==> config.mk <==
export PLATFORM = ihp-sg13g2
export DESIGN_NAME = key_conditioner
export DESIGN_NICKNAME = d
export VERILOG_FILES = /design/src/rtl/key_conditioner.sv
export SDC_FILE = /design/constraint.sdc
export NUM_CORES = 1
export LEC_CHECK = 0
export ABC_CLOCK_PERIOD_IN_PS = 1400
export BUFFER_PORTS_ARGS = -buffer_cell sg13g2_buf_2
export CAP_MARGIN = 20
export CELL_PAD_IN_SITES_DETAIL_PLACEMENT = 1
export CELL_PAD_IN_SITES_GLOBAL_PLACEMENT = 2
export CORE_AREA = 24 24 216 295
export CTS_CLUSTER_DIAMETER = 30
export DETAILED_ROUTE_END_ITERATION = 10
export DIE_AREA = 0 0 240 319
export GPL_ROUTABILITY_DRIVEN = 1
export PLACE_DENSITY_LB_ADDON = 0.12
export SYNTH_ARGS = -nofsm -noshare
export SYNTH_HDL_FRONTEND = slang
export SYNTH_SLANG_ARGS = --single-unit
==> constraint.sdc <==
create_clock -name i_clk -period 1.4 [get_ports i_clk]
set_input_delay 0.07 -clock i_clk [delete_from_list [all_inputs] [get_ports i_clk]]
set_output_delay 0.07 -clock i_clk [all_outputs]
set_load 0.01 [all_outputs]
==> src/rtl/key_conditioner.sv <==
// Pushbutton conditioner: per-key two-flop synchronizer, debounce FSM, and
// registered press/release pulses plus a saturating long-hold flag.
module key_conditioner #(
  parameter int NUM_KEYS        = 4,
  parameter int DEBOUNCE_CYCLES = 500000,
  parameter int HOLD_CYCLES     = 50000000
) (
  input  logic                i_clk,
  input  logic                i_rstn,
  input  logic [NUM_KEYS-1:0] i_keyN,
  output logic [NUM_KEYS-1:0] o_keyLevel,
  output logic [NUM_KEYS-1:0] o_keyPress,
  output logic [NUM_KEYS-1:0] o_keyRelease,
  output logic [NUM_KEYS-1:0] o_keyHold
);

  localparam int DB_W = (DEBOUNCE_CYCLES > 1) ? $clog2(DEBOUNCE_CYCLES) : 1;
  localparam int H_W  = $clog2(HOLD_CYCLES + 1);
  localparam logic [DB_W-1:0] DB_LAST = DB_W'(DEBOUNCE_CYCLES - 1);
  localparam logic [DB_W-1:0] DB_ONE  = DB_W'(1);
  localparam logic [H_W-1:0]  H_MAX   = H_W'(HOLD_CYCLES);
  localparam logic [H_W-1:0]  H_ONE   = H_W'(1);

  typedef enum logic {
    RELEASED = 1'b0,
    PRESSED  = 1'b1
  } key_state_e;

  key_state_e          r_state   [NUM_KEYS];
  logic [DB_W-1:0]     r_dbCnt   [NUM_KEYS];
  logic [H_W-1:0]      r_hCnt    [NUM_KEYS];
  logic [NUM_KEYS-1:0] r_sync1;
  logic [NUM_KEYS-1:0] r_sync2;
  logic [NUM_KEYS-1:0] r_press;
  logic [NUM_KEYS-1:0] r_release;
  logic [NUM_KEYS-1:0] r_hold;

  logic [NUM_KEYS-1:0] w_level;
  logic [NUM_KEYS-1:0] w_mismatch;
  logic [NUM_KEYS-1:0] w_accept;

  // Synchronizer, inverted so that 1 means pressed.
  always_ff @(posedge i_clk or negedge i_rstn) begin
    if (!i_rstn) begin
      r_sync1 <= '0;
      r_sync2 <= '0;
    end else begin
      r_sync1 <= ~i_keyN;
      r_sync2 <= r_sync1;
    end
  end

  // A change is accepted on the edge that sees the last required mismatch.
  always_comb begin
    w_level    = '0;
    w_mismatch = '0;
    w_accept   = '0;
    for (int k = 0; k < NUM_KEYS; k++) begin
      w_level[k]    = (r_state[k] == PRESSED);
      w_mismatch[k] = (r_sync2[k] != w_level[k]);
      w_accept[k]   = w_mismatch[k] && (r_dbCnt[k] == DB_LAST);
    end
  end

  // Per-key debounce FSM with pulse and hold registers.
  always_ff @(posedge i_clk or negedge i_rstn) begin
    if (!i_rstn) begin
      r_press   <= '0;
      r_release <= '0;
      r_hold    <= '0;
      for (int k = 0; k < NUM_KEYS; k++) begin
        r_state[k] <= RELEASED;
        r_dbCnt[k] <= '0;
        r_hCnt[k]  <= '0;
      end
    end else begin
      for (int k = 0; k < NUM_KEYS; k++) begin
        if (!w_mismatch[k] || w_accept[k]) begin
          r_dbCnt[k] <= '0;
        end else begin
          r_dbCnt[k] <= r_dbCnt[k] + DB_ONE;
        end

        case (r_state[k])
          RELEASED: begin
            r_hCnt[k]    <= '0;
            r_hold[k]    <= 1'b0;
            r_release[k] <= 1'b0;
            if (w_accept[k]) begin
              r_state[k] <= PRESSED;
              r_press[k] <= 1'b1;
            end else begin
              r_state[k] <= RELEASED;
              r_press[k] <= 1'b0;
            end
          end
          PRESSED: begin
            r_press[k] <= 1'b0;
            if (w_accept[k]) begin
              r_state[k]   <= RELEASED;
              r_release[k] <= 1'b1;
              r_hCnt[k]    <= '0;
              r_hold[k]    <= 1'b0;
            end else begin
              r_state[k]   <= PRESSED;
              r_release[k] <= 1'b0;
              // Hold flag lags the counter by one edge, so it rises HOLD_CYCLES+1 edges in.
              r_hold[k]    <= (r_hCnt[k] == H_MAX);
              if (r_hCnt[k] != H_MAX) begin
                r_hCnt[k] <= r_hCnt[k] + H_ONE;
              end else begin
                r_hCnt[k] <= H_MAX;
              end
            end
          end
          default: begin
            r_state[k]   <= RELEASED;
            r_press[k]   <= 1'b0;
            r_release[k] <= 1'b0;
            r_hCnt[k]    <= '0;
            r_hold[k]    <= 1'b0;
          end
        endcase
      end
    end
  end

  assign o_keyLevel   = w_level;
  assign o_keyPress   = r_press;
  assign o_keyRelease = r_release;
  assign o_keyHold    = r_hold;

endmodule

==> ihp-sg13g2_excerpts/config.mk <==
# Excerpt of ihp-sg13g2/config.mk
# A value set with ?= is a default, which the design's own settings replace.
export DONT_USE_CELLS += \
sg13g2_lgcp_1 \
sg13g2_sighold \
sg13g2_slgcp_1 \
sg13g2_dfrbp_2
export MIN_ROUTING_LAYER    ?= Metal2
export MAX_ROUTING_LAYER    ?= Metal5
==> ihp-sg13g2_excerpts/tech.lef <==
# Excerpt of ihp-sg13g2/lef/sg13g2_tech.lef
LAYER Metal2
  TYPE ROUTING ;
  DIRECTION VERTICAL ;
  PITCH 0.48 ;
  WIDTH 0.20 ;
END Metal2
LAYER Metal3
  TYPE ROUTING ;
  DIRECTION HORIZONTAL ;
  PITCH 0.42 ;
  WIDTH 0.20 ;
END Metal3
LAYER Metal4
  TYPE ROUTING ;
  DIRECTION VERTICAL ;
  PITCH 0.48 ;
  WIDTH 0.20 ;
END Metal4
LAYER Metal5
  TYPE ROUTING ;
  DIRECTION HORIZONTAL ;
  PITCH 0.42 ;
  WIDTH 0.20 ;
END Metal5
# Excerpt of ihp-sg13g2/lef/sg13g2_stdcell.lef
SITE CoreSite
  CLASS CORE ;
  SIZE 0.48 BY 3.78 ;
END CoreSite
==> ihp-sg13g2_excerpts/setRC.tcl <==
# Excerpt of ihp-sg13g2/setRC.tcl
# Resistance in kohm and capacitance in pF, per um of wire. Final timing uses extracted values instead.
set_layer_rc -layer Metal2 -resistance 2.53519E-03 -capacitance 1.69121E-04
set_layer_rc -layer Metal3 -resistance 1.54329E-03 -capacitance 1.82832E-04
set_layer_rc -layer Metal4 -resistance 6.31424E-04 -capacitance 1.66454E-04
set_layer_rc -layer Metal5 -resistance 6.84051E-04 -capacitance 8.57431E-05
set_wire_rc -signal -resistance 2.07259E-03 -capacitance 1.73072E-04
set_wire_rc -clock -resistance 2.48603E-03 -capacitance 1.44812E-04
==> ihp-sg13g2_excerpts/cells.lib <==
/* An excerpt, not the whole library; the values are those that the flow read. It holds, for a
   selection of cell families, the type with the most total area after synthesis of the first run.
   Some cells of the worst setup path after synthesis of the first run are included. Delay tables
   are given for some arcs of that path, cut to the rows and columns near its slews and loads. Where
   several tables fit an arc's edges, the slowest sets its delay; tables that set no delay on this
   path are left out. The other tables are samples, cut to their first index points. Everything else
   is left out. */
/* ihp-sg13g2/lib/sg13g2_stdcell_typ_1p20V_25C.lib */
library (sg13g2_stdcell_typ_1p20V_25C) {
  delay_model : table_lookup;
  capacitive_load_unit (1,pf);
  leakage_power_unit : "1pW";
  time_unit : "1ns";
  voltage_unit : "1V";
  input_threshold_pct_fall : 50;
  input_threshold_pct_rise : 50;
  nom_temperature : 25;
  nom_voltage : 1.2;
  output_threshold_pct_fall : 50;
  output_threshold_pct_rise : 50;
  slew_lower_threshold_pct_fall : 20;
  slew_lower_threshold_pct_rise : 20;
  slew_upper_threshold_pct_fall : 80;
  slew_upper_threshold_pct_rise : 80;
  operating_conditions (sg13g2_stdcell_typ_1p20V_25C) {
    process : 1;
    temperature : 25;
    voltage : 1.2;
  }
  power_lut_template (POWER_7x7ds1) {
    variable_1 : input_transition_time;
    variable_2 : total_output_net_capacitance;
  }
  lu_table_template (TIMING_DELAY_7x7ds1) {
    variable_1 : input_net_transition;
    variable_2 : total_output_net_capacitance;
  }
  power_lut_template (passive_POWER_7x1ds1) {
    variable_1 : input_transition_time;
  }
  cell (sg13g2_a221oi_1) {
    area : 14.5152;
    cell_leakage_power : 157.856;
    pin (Y) {
      direction : "output";
      function : "!((A1*A2)+(B1*B2)+C1)";
    }
    pin (A1) {
      direction : "input";
      capacitance : 0.00296655;
    }
    pin (A2) {
      direction : "input";
      capacitance : 0.00300247;
    }
    pin (B1) {
      direction : "input";
      capacitance : 0.00292453;
    }
    pin (B2) {
      direction : "input";
      capacitance : 0.00302059;
    }
    pin (C1) {
      direction : "input";
      capacitance : 0.0028559;
    }
  }
  cell (sg13g2_buf_4) {
    area : 14.5152;
    pin (X) {
      direction : "output";
      function : "A";
      timing () {
        related_pin : "A";
        timing_sense : positive_unate;
        timing_type : combinational;
        cell_rise (TIMING_DELAY_7x7ds1) {
          index_1 ("0.0186, 0.0966");
          index_2 ("0.001, 0.0936");
          values ( \
            "0.0708627, 0.146472", \
            "0.112562, 0.189354" \
          );
        }
      }
    }
    pin (A) {
      direction : "input";
      capacitance : 0.00370215;
    }
  }
  cell (sg13g2_dfrbpq_1) {
    area : 48.9888;
    cell_leakage_power : 510.516;
    pin (Q) {
      direction : "output";
      function : "IQ";
      timing () {
        related_pin : "CLK";
        timing_sense : non_unate;
        timing_type : rising_edge;
        cell_rise (TIMING_DELAY_7x7ds1) {
          index_1 ("0.0186, 0.0966, 0.174");
          index_2 ("0.001, 0.0234, 0.039");
          values ( \
            "0.156312, 0.221556, 0.264872", \
            "0.193883, 0.259702, 0.303134", \
            "0.219552, 0.28525, 0.328671" \
          );
        }
      }
    }
    pin (CLK) {
      direction : "input";
      capacitance : 0.00276968;
      internal_power () {
        rise_power (passive_POWER_7x1ds1) {
          index_1 ("0.0186, 0.0966");
          values ( \
            "0.0110468, 0.0106605" \
          );
        }
      }
    }
    pin (D) {
      direction : "input";
      capacitance : 0.00141962;
    }
    pin (RESET_B) {
      direction : "input";
      capacitance : 0.00508666;
    }
    ff (IQ,IQN) {
      clear : "RESET_B'";
      clocked_on : "CLK";
      next_state : "D";
    }
  }
  cell (sg13g2_mux2_1) {
    area : 18.144;
    pin (X) {
      direction : "output";
      function : "(!S*A0)+(S*A1)";
      timing () {
        related_pin : "S";
        timing_sense : negative_unate;
        timing_type : combinational;
        when : "(A0 * !A1)";
        cell_fall (TIMING_DELAY_7x7ds1) {
          index_1 ("0.174, 0.3294");
          index_2 ("0.001, 0.0234, 0.039");
          values ( \
            "0.193266, 0.259153, 0.295551", \
            "0.223782, 0.289763, 0.326061" \
          );
        }
      }
    }
    pin (A0) {
      direction : "input";
      capacitance : 0.00278055;
    }
    pin (A1) {
      direction : "input";
      capacitance : 0.00288461;
    }
    pin (S) {
      direction : "input";
      capacitance : 0.00505031;
    }
  }
  cell (sg13g2_nand4_1) {
    area : 10.8864;
    cell_leakage_power : 91.5718;
    pin (Y) {
      direction : "output";
      function : "!(A*B*C*D)";
      timing () {
        related_pin : "B";
        timing_sense : negative_unate;
        timing_type : combinational;
        cell_fall (TIMING_DELAY_7x7ds1) {
          index_1 ("0.0186, 0.0966, 0.174");
          index_2 ("0.001, 0.0234");
          values ( \
            "0.0712232, 0.249198", \
            "0.0971045, 0.281225", \
            "0.115536, 0.311595" \
          );
        }
      }
    }
    pin (A) {
      direction : "input";
      capacitance : 0.00287103;
    }
    pin (B) {
      direction : "input";
      capacitance : 0.00301034;
    }
    pin (C) {
      direction : "input";
      capacitance : 0.00302907;
    }
    pin (D) {
      direction : "input";
      capacitance : 0.00299934;
    }
  }
  cell (sg13g2_nor3_1) {
    area : 9.072;
    cell_leakage_power : 95.0841;
    pin (Y) {
      direction : "output";
      function : "!(A+B+C)";
    }
    pin (A) {
      direction : "input";
      capacitance : 0.00301098;
    }
    pin (B) {
      direction : "input";
      capacitance : 0.00302226;
    }
    pin (C) {
      direction : "input";
      capacitance : 0.00289876;
    }
  }
  cell (sg13g2_nor4_1) {
    area : 10.8864;
    pin (Y) {
      direction : "output";
      function : "!(A+B+C+D)";
      timing () {
        related_pin : "C";
        timing_sense : negative_unate;
        timing_type : combinational;
        cell_rise (TIMING_DELAY_7x7ds1) {
          index_1 ("0.0186, 0.0966");
          index_2 ("0.001, 0.0234");
          values ( \
            "0.0976314, 0.364548", \
            "0.121566, 0.390387" \
          );
        }
      }
    }
    pin (A) {
      direction : "input";
      capacitance : 0.00298675;
    }
    pin (B) {
      direction : "input";
      capacitance : 0.003003;
    }
    pin (C) {
      direction : "input";
      capacitance : 0.00297233;
    }
    pin (D) {
      direction : "input";
      capacitance : 0.00283259;
    }
  }
  cell (sg13g2_xnor2_1) {
    area : 14.5152;
    cell_leakage_power : 194.767;
    pin (Y) {
      direction : "output";
      function : "!(A^B)";
      internal_power () {
        related_pin : "B";
        rise_power (POWER_7x7ds1) {
          index_1 ("0.0186, 0.0966");
          index_2 ("0.001, 0.0234");
          values ( \
            "0.00795466, 0.0079216", \
            "0.00761747, 0.00777512" \
          );
        }
      }
    }
    pin (A) {
      direction : "input";
      capacitance : 0.00562179;
    }
    pin (B) {
      direction : "input";
      capacitance : 0.00508831;
    }
  }
}
Use of the excerpt's cells after synthesis of the first run
{"cell_type": "dfrbpq_1", "count": 204, "area_um2": 9993.7}
{"cell_type": "xnor2_1", "count": 81, "area_um2": 1175.7}
{"cell_type": "nor3_1", "count": 119, "area_um2": 1079.6}
{"cell_type": "nand4_1", "count": 69, "area_um2": 751.2}
{"cell_type": "a221oi_1", "count": 51, "area_um2": 740.3}
{"cell_type": "nor4_1", "count": 49, "area_um2": 533.4}
{"cell_type": "buf_4", "count": 19, "area_um2": 275.8}
{"cell_type": "mux2_1", "count": 7, "area_um2": 127.0}
{"cell_type": "types not in the excerpt (24)", "count": 547, "area_um2": 5621.0}
{"cell_type": "all cells", "count": 1146, "area_um2": 20297.7}

Slew, load and delay along the worst setup path after synthesis of the first run
OpenSTA, ideal clock, no wires.
{"block": "synth_path_start", "path_type": "register to register", "launch_clock_arrival_ns": 0.0000}
{"cell_type": "dfrbpq_1", "pins": "CLK -> Q", "edge_in_out": "rise -> rise", "input_slew_ns": 0.0000, "load_pF": 0.0039, "arc_delay_ns": 0.1557, "t_out_ns": 0.1557}
{"cell_type": "buf_4", "pins": "A -> X", "edge_in_out": "rise -> rise", "input_slew_ns": 0.0281, "load_pF": 0.0199, "arc_delay_ns": 0.0914, "t_out_ns": 0.2471}
{"cell_type": "nand4_1", "pins": "B -> Y", "edge_in_out": "rise -> fall", "input_slew_ns": 0.0375, "load_pF": 0.0026, "arc_delay_ns": 0.0901, "t_out_ns": 0.3372}
{"cell_type": "buf_2", "pins": "A -> X", "edge_in_out": "fall -> fall", "input_slew_ns": 0.0756, "load_pF": 0.0274, "arc_delay_ns": 0.1235, "t_out_ns": 0.4607}
{"cell_type": "nor4_1", "pins": "A -> Y", "edge_in_out": "fall -> rise", "input_slew_ns": 0.0550, "load_pF": 0.0153, "arc_delay_ns": 0.2982, "t_out_ns": 0.7590}
{"cell_type": "mux2_1", "pins": "S -> X", "edge_in_out": "rise -> fall", "input_slew_ns": 0.3153, "load_pF": 0.0030, "arc_delay_ns": 0.2268, "t_out_ns": 0.9857}
{"cell_type": "nor4_1", "pins": "C -> Y", "edge_in_out": "fall -> rise", "input_slew_ns": 0.0354, "load_pF": 0.0014, "arc_delay_ns": 0.1077, "t_out_ns": 1.0934}
{"block": "synth_capture", "t_arrival_ns": 1.0934, "t_required_ns": 1.2611, "slack_ns": 0.1678}

==> results of run 1 <==
==> path summary, 6_finish.rpt <==
check	cells past startpoint	to	from	slack (ps)
setup / recovery	5	r_hCnt[46]	r_hCnt[34]	90
hold / removal	2	r_hCnt[49]	i_rstn	150
setup reg to reg	5	r_hCnt[46]	r_hCnt[34]	90
hold reg to reg	0	r_sync2[2]	r_sync1[2]	190
max in group asynchronous	3	r_dbCnt[5]	i_rstn	810
min in group i_clk	0	r_sync2[2]	r_sync1[2]	190
==> worst register-to-register path, stage delays in order (launching register included) <==
cell and delay (ps):
dfrbpq_1 210, nand4_1 250, or4_1 310, buf_1 120
or4_1 160, a221oi_1 130
==> final cells by class <==
class	instances	area, µm²
clock inverters	26	187
inverters	52	285
clock buffers	82	3180
repair buffers	226	1930
multi-input cells	764	8750
flip-flops and latches	204	9990
fillers	3322	27200
==> routing by layer <==
metal | global-route usage [%] | wire length [µm]
Metal4 | 0 | 255
Metal2 | 18.0 | 22500
Metal3 | 8.61 | 13700
Metal5 | 0 | 0
==> timing repair <==
item	4_1_cts	5_1_grt
hold buffers	4	0
hold endpoints to repair	4	0
setup buffers	0	7
setup endpoints to repair	0	18
gates resized for setup	0	5
==> report_power, final <==
group	total (µW)	switching (µW)	internal (µW)
Combinational	193	133	60.3
Sequential	7960	27.9	7930
Clock	9840	2600	7250
Total	18000	2760	15200
==> kinds of logic after synthesis <==
kind of cell,Yosys count
DFF,204
and+or+nand+nor,530
AOI/OAI and AO/OA,108
muxes,7
buffers and inverters,178
xor gates and xnor gates,119
==> per-stage QoR <==
stage          power (µW)  utilization [%]
4_1_cts             18100             47.0
2_1_floorplan        8080                -
6_report            18000             47.2
3_5_place_dp         8210             40.3
3_3_place_gp         8210             40.3
5_1_grt             18400             47.2
==> cell usage after synthesis <==
master	number
dfrbpq_1	204
nor2b_1	7
or2_1	3
xor2_1	38
buf_4	19
nand3_1	51
and4_1	31
inv_1	51
nor2_1	36
or4_1	18
and2_1	18
nand2_1	38
nand4_1	69
buf_2	39
inv_2	1
o21ai_1	50
nor4_1	49
and3_1	14
xnor2_1	81
a21o_1	3
nor3_2	22
mux2_1	7
nand3b_1	9
nor3_1	119
buf_8	11
buf_1	57
or3_1	35
a21oi_1	4
nor4_2	5
a221oi_1	51
nand2b_1	3
nand2_2	3
==> flip-flops by register name, summed over array words and instances (netlist names) <==
| name | count |
|---|---|
| o_keyRelease | 4 |
| r_sync2 | 4 |
| o_keyPress | 4 |
| r_dbCnt | 76 |
| o_keyHold | 4 |
| r_sync1 | 4 |
| o_keyLevel | 4 |
| r_hCnt | 104 |
==> flow_summary.json, run 1 <==
{
  "slowest_delay_ps": 310,
  "clk-insertion-delay-late_ps": 340,
  "syn_to_final_growth_pct": 19.8,
  "hold_viol": 0,
  "fin_crit_ps": 1310,
  "yosysTopAreaCell": "dfrbpq_1",
  "cp-end-kind": "flip-flop",
  "fin_area_um2": 24300,
  "synth.area.mux_share_pct": 0.626,
  "grt_use_total_pct": 6.41,
  "dieWidth_um": 240,
  "start_util_pct": 39.4,
  "ys_seq_area_share_pct": 49.2,
  "worst_setup_path_start_kind": "flip-flop",
  "grt_pass1_vias": 9466,
  "yosys-top-cells-area": "dfrbpq_1 (49%), xnor2_1 (5.8%), nor3_1 (5.3%)",
  "required_ps": 1600,
  "slew_headroom_pct": 85.1,
  "cp_max_fo": 4,
  "critPathKind": "reg -> reg",
  "taps": 0,
  "fp.dieArea_um2": 76600,
  "critPathArrivalTime_ps": 1510,
  "io_buffers": 21,
  "cts_sinks": 204,
  "critPathTopFamily": "simple AND/OR/NAND/NOR gates",
  "final_net_count": 1319,
  "cts_buffer_depth": 3,
  "max_cap_viol_count": 0,
  "synth_comb_area_leader": "simple AND/OR/NAND/NOR gates",
  "finalCritPeriodShare_pct": 93.8,
  "cts_tree": "built",
  "irDropWorstVdd_mv": 18.4,
  "tightest_slew_ps": 373,
  "antenna_left": 0,
  "hold_class": "in -> async",
  "synth.avg_cell_area_um2": 17.7,
  "synth_warnings": 1,
  "synth_xor_area_share_pct": 8.51,
  "wire_per_inst_um": 26.9,
  "num_vias": 8765,
  "dr.pass1.iters": 4,
  "die_y_um": 319,
  "drv_slew": 0,
  "clkTransAtPathRegs_ps": 30,
  "placed_cells": 1235,
  "drt-total-wl_mm": 36.5,
  "core-area_um2": 51500,
  "rsz0062_at_grt": "yes",
  "synth_top_area_share_pct": 49.2,
  "p_per_area_nw_per_um2": 740,
  "vias_per_cell": 6.47,
  "antenna_found_initial": 0,
  "drive_gt1_share_pct": 14.2,
  "grt_max_degree": 9,
  "grt_remaining_overflow": 0,
  "final_common_cell": "dfrbpq_1",
  "drtIter0Drc": 469,
  "ios": 22,
  "cp.buffers_inverters": 1,
  "setup_tns_ps": 0,
  "skew_ps": 7.34,
  "place_ws_ps": 76.5,
  "netlist_area_um2": 20300,
  "crit_top_cell": "or4_1",
  "cpMaxStageDelayCell": "or4_1",
  "path_cells": "nand4_1 > or4_1 > buf_1 > or4_1 > a221oi_1",
  "syn_inst": 1146,
  "syn-num-nets": 1152,
  "grt_pass1_wl_mm": 60.7,
  "hold_slack_ps": 153,
  "synth_compound_area_share_pct": 6.25,
  "setup_violations": 0,
  "leakage_uw": 1.75,
  "antenna_cells": 0,
  "synthSimpleGateAreaFrac_pct": 27.6,
  "rows": 71,
  "status": "finished clean",
  "worst_slack_ps": 86.4,
  "drv_fanout": 0,
  "stdcell_count": 1354,
  "drc": 0,
  "detailed_place_hpwl_mm": 26.6,
  "cts_made_buffers": 65,
  "post_dp_cell_area_um2": 20800,
  "globalplace.congestion": 0.472,
  "synth_cell_types": 32,
  "h-tree-depth": 3,
  "synth-seq-cells": 204,
  "mostFrequentLayoutCells": "dfrbpq_1 (204), buf_1 (163), nor3_1 (118), xnor2_1 (81), nand4_1 (69)",
  "cts_root_buf": "buf_8",
  "max_freq_mhz": 761
}
Note: power is estimated with default switching activity, not from simulation.
==> run 2: changes to the inputs <==
--- a/config.mk
+++ b/config.mk
@@ -10,10 +10,10 @@
 export CAP_MARGIN = 20
 export CELL_PAD_IN_SITES_DETAIL_PLACEMENT = 1
 export CELL_PAD_IN_SITES_GLOBAL_PLACEMENT = 2
-export CORE_AREA = 24 24 216 295
+export CORE_AREA = 24 24 207 283
 export CTS_CLUSTER_DIAMETER = 30
 export DETAILED_ROUTE_END_ITERATION = 10
-export DIE_AREA = 0 0 240 319
+export DIE_AREA = 0 0 231 307
 export GPL_ROUTABILITY_DRIVEN = 1
 export PLACE_DENSITY_LB_ADDON = 0.12
 export SYNTH_ARGS = -nofsm -noshare
==> run 2 against run 1 <==
- clock power fell by 2%
- first-iteration DRC count grew 10%
- global-route usage rose by 0.44 points
- highest routed layer unchanged
==> flow_summary.json, run 2 (synthesized netlist as in run 1, its figures left out) <==
{
  "final_core_util_pct": 52.1,
  "post_dp_cell_area_um2": 20700,
  "fin_area_um2": 24100,
  "placed_cells": 1221,
  "clockPowerShare_pct": 54.3,
  "antenna_found_initial": 0,
  "r2r_end": "r_hCnt[24]",
  "r2r_start": "r_hCnt[1]",
  "rows": 67,
  "ff2ff_setup_slack_ps": 110,
  "n_fill_cell": 2940,
  "largest_register_ffs": 104,
  "syn_to_final_growth_pct": 18.8,
  "drt-total-wl_mm": 36.2,
  "status": "finished clean",
  "top_register": "r_hCnt",
  "slew_headroom_pct": 85.9,
  "start_util_pct": 43.8,
  "pwr-share-seq_pct": 44.6,
  "p_int_uw": 15100,
  "num_vias": 8844,
  "max_cap_viol_count": 0,
  "cts_sinks": 204,
  "clk-insertion-delay-late_ps": 330,
  "worst_setup_path_start_kind": "flip-flop",
  "top_regs": "r_hCnt (104), r_dbCnt (76)",
  "cts_root_buf": "buf_8",
  "dr.pass1.iters": 4,
  "drv_slew": 0,
  "routed-wl-metal4_um": 355,
  "grt_use_total_pct": 6.84,
  "ios": 22,
  "grt_pass1_wl_mm": 60.3,
  "antenna_left": 0,
  "antenna_cells": 0,
  "final_net_count": 1298,
  "io_buffers": 21,
  "p_per_area_nw_per_um2": 740,
  "required_ps": 1590,
  "grt_pass1_vias": 9493,
  "critPathArrivalTime_ps": 1470,
  "clkTransAtPathRegs_ps": 20,
  "finalCritPeriodShare_pct": 92.1,
  "stdcell_count": 1335,
  "critPathKind": "reg -> reg",
  "drt-metal2-wl_mm": 21.6,
  "mostFrequentLayoutCells": "dfrbpq_1 (204), buf_1 (146), nor3_1 (118), xnor2_1 (81), nand4_1 (69)",
  "combPwrFrac_pct": 1.1,
  "rsz0062_at_grt": "no",
  "globalplace.congestion": 0.470,
  "setup_tns_ps": 0,
  "taps": 0,
  "drv_fanout": 0,
  "grt_remaining_overflow": 0,
  "irDropWorstVdd_mv": 18.0,
  "tightest_slew_ps": 354,
  "route.metal3.wl_mm": 14.3,
  "cp-end-kind": "flip-flop",
  "cts_made_buffers": 64,
  "max_freq_mhz": 776,
  "p_switching_uw": 2730,
  "drive_gt1_share_pct": 14.4,
  "swShare_pct": 15.3,
  "fin_crit_ps": 1290,
  "grt_max_degree": 9,
  "core-area_um2": 46300,
  "cts_tree": "built",
  "skew_ps": 8.63,
  "setup_violations": 0,
  "cts_buffer_depth": 3,
  "cp_max_fo": 7,
  "hold_viol": 0,
  "die_y_um": 307,
  "detailed_place_hpwl_mm": 26.3,
  "drc": 0,
  "final_common_cell": "dfrbpq_1",
  "reg2reg_depth": 5,
  "vias_per_cell": 6.62,
  "h-tree-depth": 3,
  "drtIter0Drc": 518,
  "hold_class": "in -> async",
  "wire_per_inst_um": 27.1,
  "dieWidth_um": 231,
  "fp.dieArea_um2": 70900,
  "leakage_uw": 1.43
}
## run 2: cell types whose count changed in the layout (fill, tap and decap cells not counted), sizes merged
| cell | delta |
|---|---|
| inv | +4 |
| buf | -23 |
## run 2: final cells by class
class	count	area [µm²]	area share [%]
flip-flops and latches	204	9990	41.5
multi-input cells	764	8730	36.2
clock buffers	79	3100	12.9
repair buffers	206	1780	7.38
inverters	52	285	1.18
clock inverters	30	221	0.918
## run 2: through the flow
| stage | hold WS [ps] | setup WS [ps] | power [µW] |
|---|---|---|---|
| global placement | 180 | 74.0 | 8210 |
| finish | 20.9 | 111 | 17800 |
| floorplan | 121 | 168 | 8080 |
| global route | 5.83 | 0.124 | 18200 |
| CTS | 12.3 | 14.0 | 17900 |
| detailed placement | 180 | 56.9 | 8210 |
## run 2: critical path: stages, from the launching register on
cell and delay, ps:
dfrbpq_1 250, and4_1 240, buf_1 180, nand4_1 160, or3_1 180, a221oi_1 140
## run 2: worst max path at each step
stage	startpoint	to	slack [ps]
final	r_hCnt[1]	r_hCnt[24]	110
after global routing	r_hCnt[1]	r_hCnt[24]	0.1
after CTS	r_dbCnt[0]	r_dbCnt[1]	10
after detailed placement	r_dbCnt[0]	r_dbCnt[2]	60
after global placement	r_hCnt[55]	r_hCnt[77]	70
after floorplan	r_dbCnt[57]	r_dbCnt[74]	170
## run 2: timing repair
action / 4_1_cts / 5_1_grt
setup endpoints to repair: 0 / 43
setup buffers: 0 / 1
gates resized for setup: 0 / 7
endpoints found under the hold margin: 4 / 0
hold buffers: 4 / 0
## run 2: routing by layer
metal   global-route usage [%]  up-vias  part of all wire, %
Metal1                       -     4669                    -
Metal2                    18.9     4113                   59
Metal3                    9.52       62                   40
Metal4                  0.0676        0                 0.98
Metal5                       0        -                    0
## run 2: power by group through the flow
| stage | Clock, µW | Combinational [µW] | Sequential [µW] |
|---|---|---|---|
| after floorplan | 0 | 69.1 | 8010 |
| after global placement | 0 | 192 | 8020 |
| after global routing | 10100 | 220 | 7960 |
| after detailed placement | 0 | 193 | 8020 |
| after CTS | 9780 | 202 | 7960 |
| final | 9680 | 197 | 7960 |
==> run 3: changes to the inputs <==
--- a/config.mk
+++ b/config.mk
@@ -5,15 +5,14 @@
 export SDC_FILE = /design/constraint.sdc
 export NUM_CORES = 1
 export LEC_CHECK = 0
-export ABC_CLOCK_PERIOD_IN_PS = 1400
 export BUFFER_PORTS_ARGS = -buffer_cell sg13g2_buf_2
 export CAP_MARGIN = 20
 export CELL_PAD_IN_SITES_DETAIL_PLACEMENT = 1
 export CELL_PAD_IN_SITES_GLOBAL_PLACEMENT = 2
-export CORE_AREA = 24 24 207 283
+export CORE_AREA = 24 24 201 292
 export CTS_CLUSTER_DIAMETER = 30
 export DETAILED_ROUTE_END_ITERATION = 10
-export DIE_AREA = 0 0 231 307
+export DIE_AREA = 0 0 225 316
 export GPL_ROUTABILITY_DRIVEN = 1
 export PLACE_DENSITY_LB_ADDON = 0.12
 export SYNTH_ARGS = -nofsm -noshare
==> run 3 against run 2 <==
- design area hardly changed
- setup slack better by 3.3 ps
- global-route usage is 0.098 points higher
- critical path type unchanged
- critical endpoint is now r_hCnt[49]
- largest power group unchanged
==> flow_summary.json, run 3 (synthesized netlist as in run 1, its figures left out) <==
{
  "antenna_cells": 0,
  "cts_made_buffers": 62,
  "fin_crit_ps": 1290,
  "drt-total-wl_mm": 36.6,
  "max_freq_mhz": 778,
  "io_buffers": 21,
  "worst_setup_path_start_kind": "flip-flop",
  "antenna_left": 0,
  "r2r_start": "r_hCnt[28]",
  "rows": 70,
  "irDropWorstVdd_mv": 9.36,
  "final_common_cell": "dfrbpq_1",
  "cts_root_buf": "buf_8",
  "p_per_area_nw_per_um2": 734,
  "setup_tns_ps": 0,
  "drt-metal2-wl_mm": 23.0,
  "grt_pass1_wl_mm": 60.3,
  "hold_viol": 0,
  "mostFrequentLayoutCells": "dfrbpq_1 (204), buf_1 (151), nor3_1 (116), xnor2_1 (81), nand4_1 (69)",
  "multi_input_area_um2": 8740,
  "grt_pass1_vias": 9225,
  "die_y_um": 316,
  "required_ps": 1580,
  "drive_gt1_share_pct": 13.6,
  "routed-wl-metal4_um": 375,
  "dr.pass1.iters": 4,
  "setup_violations": 0,
  "placed_cells": 1226,
  "finalCritPeriodShare_pct": 91.8,
  "top_regs": "r_hCnt (104), r_dbCnt (76)",
  "stdcell_count": 1333,
  "fp.dieArea_um2": 71100,
  "detailed_place_hpwl_mm": 26.7,
  "drv_slew": 0,
  "critPathArrivalTime_ps": 1470,
  "vias_per_cell": 6.64,
  "status": "finished clean",
  "hold_class": "in -> async",
  "cp_max_fo": 7,
  "slew_headroom_pct": 86.8,
  "post_dp_cell_area_um2": 20800,
  "h-tree-depth": 3,
  "start_util_pct": 43.4,
  "rsz0062_at_grt": "no",
  "hold_slack_ps": 93.3,
  "p_total_uw": 17700,
  "critPathKind": "reg -> reg",
  "dieWidth_um": 225,
  "ios": 22,
  "skew_ps": 9.69,
  "final_net_count": 1304,
  "drv_fanout": 0,
  "taps": 0,
  "cts_tree": "built",
  "cts_sinks": 204,
  "clk-insertion-delay-late_ps": 330,
  "grt_max_degree": 9,
  "top_register": "r_hCnt",
  "globalplace.congestion": 0.474,
  "drc": 0,
  "clkTransAtPathRegs_ps": 20,
  "tightest_slew_ps": 332,
  "crit_start": "r_hCnt[28]",
  "route.metal3.wl_mm": 13.2,
  "syn_to_final_growth_pct": 18.8,
  "cts_buffer_depth": 3,
  "largest_register_ffs": 104,
  "seq_area_um2": 9990,
  "grt_remaining_overflow": 0,
  "leakage_uw": 1.45,
  "cp-end-kind": "flip-flop",
  "grt_use_total_pct": 6.94,
  "highest_layer": "Metal5",
  "max_cap_viol_count": 0,
  "core-area_um2": 46700,
  "antenna_found_initial": 0,
  "n_fill_cell": 2960,
  "drtIter0Drc": 421,
  "fin_area_um2": 24100,
  "wire_per_inst_um": 27.5,
  "num_vias": 8846
}
## run 3: changes by cell type in the layout (fill, tap and decap cells not counted), moves of 2 or more
| cell | change |
|---|---|
| inv_2 | -10 |
| buf_1 | +5 |
| buf_2 | +5 |
| buf_4 | -5 |
| inv_1 | +5 |
| buf_8 | -4 |
| buf_16 | +3 |
| nor3_1 | -2 |
| nor3_2 | +2 |
## run 3: worst max-delay path: stages (launching register included)
cell      delay, ps
dfrbpq_1        210
nand4_1         120
buf_1           140
or4_1           250
buf_1           130
or3_1           150
a221oi_1        140
## run 3: routing by layer
layer   vias up  track usage (%)
Metal1     4688                -
Metal2     4080             20.5
Metal3       76             8.69
Metal4        2                0
Metal5        -                0
## run 3: where the power goes
group,internal (µW),switching [µW],total (µW)
clock network,7020,2510,9540
logic,62.3,131,194
registers,7930,28.5,7960
## run 3: worst paths after layout
| kind | slack [ps] | depth (start not counted) | end |
|---|---|---|---|
| min in group i_clk | 190 | 0 | r_sync2[0] |
| setup / recovery | 110 | 6 | r_hCnt[49] |
| setup reg to reg | 110 | 6 | r_hCnt[49] |
| max in group asynchronous | 900 | 4 | r_dbCnt[45] |
| hold / removal | 90 | 2 | r_hCnt[49] |
| hold reg to reg | 190 | 0 | r_sync2[0] |
## run 3: repair_timing
item	4_1_cts	5_1_grt
setup buffers	0	4
gates resized for setup	0	5
setup endpoints to repair	0	34
endpoints found under the hold margin	4	0
hold buffers	4	0
## run 3: area by class of cell
type	count	area share [%]
flip-flops and latches	204	41.4
multi-input cells	764	36.2
clock buffers	75	12.8
repair buffers	214	7.70
inverters	52	1.18
clock inverters	24	0.685
## run 3: through the flow
| step | utilization [%] | setup WS (ps) |
|---|---|---|
| global placement | 44.4 | 66.7 |
| global route | 51.6 | 2.37 |
| detailed placement | 44.4 | 66.1 |
| floorplan | - | 168 |
| finish | 51.6 | 114 |
| CTS | 51.5 | 54.3 |
